## config.mk

```make
export PLATFORM = ihp-sg13g2
export DESIGN_NAME = transmission_estimator
export DESIGN_NICKNAME = d
export VERILOG_FILES = /design/src/rtl/transmission_estimator.sv
export SDC_FILE = /design/constraint.sdc
export NUM_CORES = 2
export LEC_CHECK = 0
export BUFFER_PORTS_ARGS = -buffer_cell sg13g2_buf_4
export CORE_ASPECT_RATIO = 1.4
export CORE_UTILIZATION = 68
export CTS_BUF_LIST = sg13g2_buf_8
export DETAILED_ROUTE_END_ITERATION = 8
export PLACE_DENSITY = 0.9
export RECOVER_POWER = 25
export SYNTH_ARGS = -nofsm -noshare
export SYNTH_HDL_FRONTEND = slang
export SYNTH_SLANG_ARGS = --single-unit
```

## constraint.sdc

```tcl
create_clock -name clk -period 11.5 [get_ports clk]
set_input_delay 1.725 -clock clk [delete_from_list [all_inputs] [get_ports clk]]
set_output_delay 1.725 -clock clk [all_outputs]
set_load 0.03 [all_outputs]
```

## src/rtl/transmission_estimator.sv

```systemverilog
// Dark-channel transmission estimator: latches A / 1/A per frame, streams 3x3 windows through a 4-stage pipe.
// Optional TE_T0_CLAMP_EN: clamp out_t from below at T0.
module transmission_estimator #(
   parameter int unsigned PIX_PER_FRAME = 307200,
   parameter int unsigned OMEGA         = 243,
   parameter int unsigned T0            = 26
) (
   input  logic        clk,
   input  logic        rst,
   input  logic        a_valid,
   input  logic [7:0]  a_r,
   input  logic [7:0]  a_g,
   input  logic [7:0]  a_b,
   input  logic [15:0] inv_a_r,
   input  logic [15:0] inv_a_g,
   input  logic [15:0] inv_a_b,
   input  logic        in_valid,
   output logic        in_ready,
   input  logic [23:0] pix_1,
   input  logic [23:0] pix_2,
   input  logic [23:0] pix_3,
   input  logic [23:0] pix_4,
   input  logic [23:0] pix_5,
   input  logic [23:0] pix_6,
   input  logic [23:0] pix_7,
   input  logic [23:0] pix_8,
   input  logic [23:0] pix_9,
   output logic        out_valid,
   input  logic        out_ready,
   output logic [7:0]  out_t,
   output logic [23:0] out_pix,
   output logic [7:0]  out_a_r,
   output logic [7:0]  out_a_g,
   output logic [7:0]  out_a_b,
   output logic        frame_done
);

   localparam int unsigned CW = (PIX_PER_FRAME > 1) ? $clog2(PIX_PER_FRAME) : 1;
   localparam logic [CW-1:0] LAST_IDX = CW'(PIX_PER_FRAME - 1);

   if (PIX_PER_FRAME < 1) begin : g_chk_ppf
      $error("PIX_PER_FRAME must be at least 1");
   end
   if (OMEGA > 255 || T0 > 255) begin : g_chk_q08
      $error("OMEGA and T0 are Q0.8 and must fit in 8 bits");
   end

   typedef enum logic [1:0] {WAIT_A, RUN, DRAIN} state_t;
   state_t state, state_nx;

   logic [CW-1:0] pix_cnt;
   logic [7:0]    act_a_r, act_a_g, act_a_b, sh_a_r, sh_a_g, sh_a_b;
   logic [15:0]   act_inv_r, act_inv_g, act_inv_b, sh_inv_r, sh_inv_g, sh_inv_b;
   logic          pend, load_a;
   logic          v1, v2, v3, v4, stall, accept;

   logic [7:0]  s1_mn_r, s1_mn_g, s1_mn_b, s2_m_r, s2_m_g, s2_m_b, s3_d, s4_t;
   logic [23:0] s1_pix, s2_pix, s3_pix, s4_pix;

   logic [8:0][23:0] win;
   logic [7:0]       mn_r, mn_g, mn_b, m_r, m_g, m_b, d, t_fin;

   // (min9 * invA) >> 8, saturated to 8 bits
   function automatic logic [7:0] sat_scale(input logic [7:0] mn, input logic [15:0] inv);
      logic [23:0] p;
      logic [15:0] q;
      p = 24'(mn) * 24'(inv);
      q = 16'(p >> 8);
      return (|q[15:8]) ? 8'hFF : q[7:0];
   endfunction

   assign stall    = v4 & ~out_ready;
   assign accept   = in_valid & in_ready;
   assign win      = {pix_9, pix_8, pix_7, pix_6, pix_5, pix_4, pix_3, pix_2, pix_1};

   assign out_valid = v4;
   assign out_t     = s4_t;
   assign out_pix   = s4_pix;
   assign out_a_r   = act_a_r;
   assign out_a_g   = act_a_g;
   assign out_a_b   = act_a_b;

   always_comb begin
      state_nx   = state;
      in_ready   = 1'b0;
      frame_done = 1'b0;
      load_a     = 1'b0;
      case (state)
         WAIT_A: begin
            if (a_valid || pend) begin
               load_a   = 1'b1;
               state_nx = RUN;
            end
         end
         RUN: begin
            in_ready = ~stall;
            if (in_valid && !stall && pix_cnt == LAST_IDX) state_nx = DRAIN;
         end
         DRAIN: begin
            if (!v1 && !v2 && !v3 && v4 && out_ready) begin
               frame_done = 1'b1;
               state_nx   = WAIT_A;
            end
         end
         default: state_nx = WAIT_A;
      endcase
   end

   always_ff @(posedge clk or negedge rst) begin
      if (!rst) begin
         state   <= WAIT_A;
         pix_cnt <= '0;
      end else begin
         state <= state_nx;
         if (accept) pix_cnt <= (pix_cnt == LAST_IDX) ? '0 : pix_cnt + 1'b1;
      end
   end

   // A direct load in WAIT_A takes priority over the shadow copy and never sets pending
   always_ff @(posedge clk or negedge rst) begin
      if (!rst) begin
         act_a_r <= '0; act_a_g <= '0; act_a_b <= '0;
         act_inv_r <= '0; act_inv_g <= '0; act_inv_b <= '0;
         sh_a_r <= '0; sh_a_g <= '0; sh_a_b <= '0;
         sh_inv_r <= '0; sh_inv_g <= '0; sh_inv_b <= '0;
         pend <= 1'b0;
      end else if (load_a) begin
         if (a_valid) begin
            act_a_r <= a_r; act_a_g <= a_g; act_a_b <= a_b;
            act_inv_r <= inv_a_r; act_inv_g <= inv_a_g; act_inv_b <= inv_a_b;
         end else begin
            act_a_r <= sh_a_r; act_a_g <= sh_a_g; act_a_b <= sh_a_b;
            act_inv_r <= sh_inv_r; act_inv_g <= sh_inv_g; act_inv_b <= sh_inv_b;
         end
         pend <= 1'b0;
      end else if (a_valid) begin
         sh_a_r <= a_r; sh_a_g <= a_g; sh_a_b <= a_b;
         sh_inv_r <= inv_a_r; sh_inv_g <= inv_a_g; sh_inv_b <= inv_a_b;
         pend <= 1'b1;
      end
   end

   always_comb begin
      mn_r = '1;
      mn_g = '1;
      mn_b = '1;
      for (int unsigned i = 0; i < 9; i++) begin
         if (win[i][23:16] < mn_r) mn_r = win[i][23:16];
         if (win[i][15:8]  < mn_g) mn_g = win[i][15:8];
         if (win[i][7:0]   < mn_b) mn_b = win[i][7:0];
      end
   end

   always_comb begin
      logic [15:0] od;
      logic [7:0]  sc, t_raw;
      m_r = sat_scale(s1_mn_r, act_inv_r);
      m_g = sat_scale(s1_mn_g, act_inv_g);
      m_b = sat_scale(s1_mn_b, act_inv_b);
      d = s2_m_r;
      if (s2_m_g < d) d = s2_m_g;
      if (s2_m_b < d) d = s2_m_b;
      od    = 16'(OMEGA) * 16'(s3_d);
      sc    = 8'(od >> 8);
      t_raw = 8'd255 - sc;
`ifdef TE_T0_CLAMP_EN
      t_fin = (t_raw < 8'(T0)) ? 8'(T0) : t_raw;
`else
      t_fin = t_raw;
`endif
   end

   always_ff @(posedge clk or negedge rst) begin
      if (!rst) begin
         v1 <= 1'b0; v2 <= 1'b0; v3 <= 1'b0; v4 <= 1'b0;
         s1_mn_r <= '0; s1_mn_g <= '0; s1_mn_b <= '0; s1_pix <= '0;
         s2_m_r <= '0; s2_m_g <= '0; s2_m_b <= '0; s2_pix <= '0;
         s3_d <= '0; s3_pix <= '0;
         s4_t <= '0; s4_pix <= '0;
      end else if (!stall) begin
         v1 <= accept;
         s1_mn_r <= mn_r; s1_mn_g <= mn_g; s1_mn_b <= mn_b; s1_pix <= pix_5;
         v2 <= v1;
         s2_m_r <= m_r; s2_m_g <= m_g; s2_m_b <= m_b; s2_pix <= s1_pix;
         v3 <= v2;
         s3_d <= d; s3_pix <= s2_pix;
         v4 <= v3;
         s4_t <= t_fin; s4_pix <= s3_pix;
      end
   end

endmodule
```

==> reports/metrics.cfg <==
[sta]
drv_fanout = 0
setup_slack_ns = 2.70
tightest_slew_ns = 0.779
rsz0062_at_grt = false
skew_ns = 0.0153
fmax_mhz = 114
finalSetupViolCount = 0
final_max_slew_viol_count = 0
hold_violations = 0
fin_setup_tns_ns = 0
min_period_ns = 8.80
fin_crit_sh = 0.765
relSlewSlack = 0.689

[route]
route.detailed.drc = 0
metal3WireLength_um = 55600
postRouteAntennaNets = 0
via_per_inst = 6.68
routed-wl-metal4_um = 12000
drt_iter0_drc = 3031
wl_per_cell_um = 25.9
wl_um = 139000
vias = 35900
drt_pass1_iterations = 5
wl_metal2_um = 71100

[global_routing]
grtUsageTotal = 0.150
grt_overflow = 0
antenna_found_initial = 0
grt_max_degree = 9
grt_pass1_vias = 33200
grt_pass1_wl_um = 219000

[yosys]
yosysWarnings = 1
syn_nets = 5487
synth_top_area_cell = dfrbpq_1
synth_seq_cells = 330
synth_area_um2 = 64400
synthTopCellsByArea = dfrbpq_1 (25%), xnor2_1 (8.9%), mux2_1 (8.8%)
ys.flop_type = dfrbpq_1
syn_area_per_cell_um2 = 12.4
synth.top_cell.area_share = 0.251
synthCells = 5194
synthDistinctLibCells = 39
ys_seq_area_frac = 0.251

[pwr]
leakage_nw = 1990
power_density_nw_per_um2 = 70.5
p_clk_frac = 0.138
internal_power_mw = 3.17
power_frac_seq = 0.423
ir_drop_mv = 2.12
pwr-share-comb = 0.439
switching_share = 0.342
switchingPower_mw = 1.65

[worst_setup_path]
r2r_start = s1_mn_r[2]
path_depth = 39
cpPeakStageDelay_ns = 0.55
crit_fanout = 8
r2r_slack_ns = 7.03
critical_path_buf_inv_count = 8
crit_top_cell = mux2_1
end_kind = register
r2r_cells = 31
startpoint = pix_2[0]
cp.required_ns = 11.70
worst_ep_arrival_time_ns = 9.00
critical_path.top_delay_family = compound AO/OA/AOI/OAI gates
slowest_stage = a221oi_1
worstSetupPathType = input pin to register
startpoint_type = input pin

[place]
dpl.hpwl_um = 114000
place_congestion = 0.636
placed_cell_area_um2 = 67100
dpl_worst_slack_ns = 2.57
port_buffers = 351

[clocking]
clock_path_buffers = 3
cts_hold_buf = 0
cts.sinks = 330
cts_buffers = 51
clk_pin_slew_ns = 0.03
cts_setup_buffers = 0
clk_latency_ns = 0.33
cts_root_buf = buf_8
cts_tree = built
postCtsResizedCells = 0
htreeDepth = 3

[flow_run]
cap_violations = 0

[floorplanning]
ios = 352
core_um2 = 93300
num_rows = 95
die-area_um2 = 118000
initial_core_util = 0.691
nWellTaps = 0
fp.dieW_um = 295
die_h_um = 399

[final_layout]
design_area_um2 = 68300
syn2layout_area_growth_pct = 5.95
drive_above_1_share = 0.0775
fin_nets = 5656
antenna_cells = 0
nFillCells = 4347
layout_commonest_cell = nand2_1
mostFrequentLayoutCells = nand2_1 (718), o21ai_1 (499), nor2_1 (409)

[min_path]
worstHoldPathCells = 2
min-delay-start = out_t[2]
hold_class = register to register

[status]
status = finished clean

Yosys cell counts (117+ instances only):
cell      number
a21oi_1      394
a22oi_1      124
buf_1        461
dfrbpq_1     330
inv_1        265
mux2_1       312
nand2_1      718
nand3_1      143
nor2_1       409
nor2b_1      158
o21ai_1      499
xnor2_1      393
xor2_1       117
registers in the layout (all words and copies together), names as in the netlist, 16 cells and up:
| name | count |
|---|---|
| act_inv_r | 16 |
| act_inv_b | 16 |
| out_pix | 24 |
| s3_pix | 24 |
| sh_inv_b | 16 |
| sh_inv_g | 16 |
| s1_pix | 24 |
| pix_cnt | 19 |
| act_inv_g | 16 |
| sh_inv_r | 16 |
| s2_pix | 24 |
path summary, 6_finish.rpt:
path	endpoint
setup / recovery	s1_mn_b[1]
hold / removal	out_t[2]
setup reg to reg	s2_m_r[5]
hold reg to reg	out_t[2]
max in group asynchronous	out_t[5]
min in group asynchronous	s1_pix[9]
worst min-delay path: stages, from the launching register on:
cell and delay [ns]:
dfrbpq_1 0.17, nand2_1 0.04, o21ai_1 0.04
kinds of logic (layout without fill, tap and decap cells):
group | Yosys count | in the layout | share of synthesized area
simple gates | 2009 | 2009 | 0.262
compound gates | 1208 | 1208 | 0.187
flops | 330 | 330 | 0.251
mux | 314 | 314 | 0.0885
xor+xnor | 510 | 510 | 0.115
buf+inv | 823 | 1000 | 0.0966
power by group through the flow:
| stage | clock network (mW) | logic [mW] | registers, mW |
|---|---|---|---|
| finish | 0.664 | 2.11 | 2.04 |
| global route | 0.704 | 2.31 | 2.06 |
| CTS | 0.662 | 2.09 | 2.04 |
| detailed placement | 0 | 2.08 | 2.05 |
| global placement | 0 | 2.02 | 2.04 |
| floorplan | 0 | 1.68 | 2.02 |
metrics by stage:
step	power (mW)	hold slack [ns]	instances	utilization
5_1_grt	5.08	0.298	5371	0.732
2_1_floorplan	3.69	0.259	5194	-
4_1_cts	4.80	0.285	5371	0.734
3_5_place_dp	4.13	0.274	5310	0.720
3_3_place_gp	4.06	0.270	5310	0.720
6_report	4.82	0.282	5371	0.732
cell type report:
type,count,area (µm²),share of cell area
clock buffer,57,1340,0.0197
inverter,267,1460,0.0213
clock inverter,4,25.4,0.000372
timing repair buffer,672,7240,0.106
multi-input combinational,4041,42100,0.616
sequential,330,16200,0.237
per-layer routing:
| metal | share of wire | track usage | vias to the layer above |
|---|---|---|---|
| Metal1 | - | - | 17900 |
| Metal2 | 0.51 | 0.395 | 16000 |
| Metal3 | 0.40 | 0.212 | 1908 |
| Metal4 | 0.087 | 0.0102 | 39 |
| Metal5 | 0.0015 | 0.000295 | - |
(Power assumes the default switching activity.)
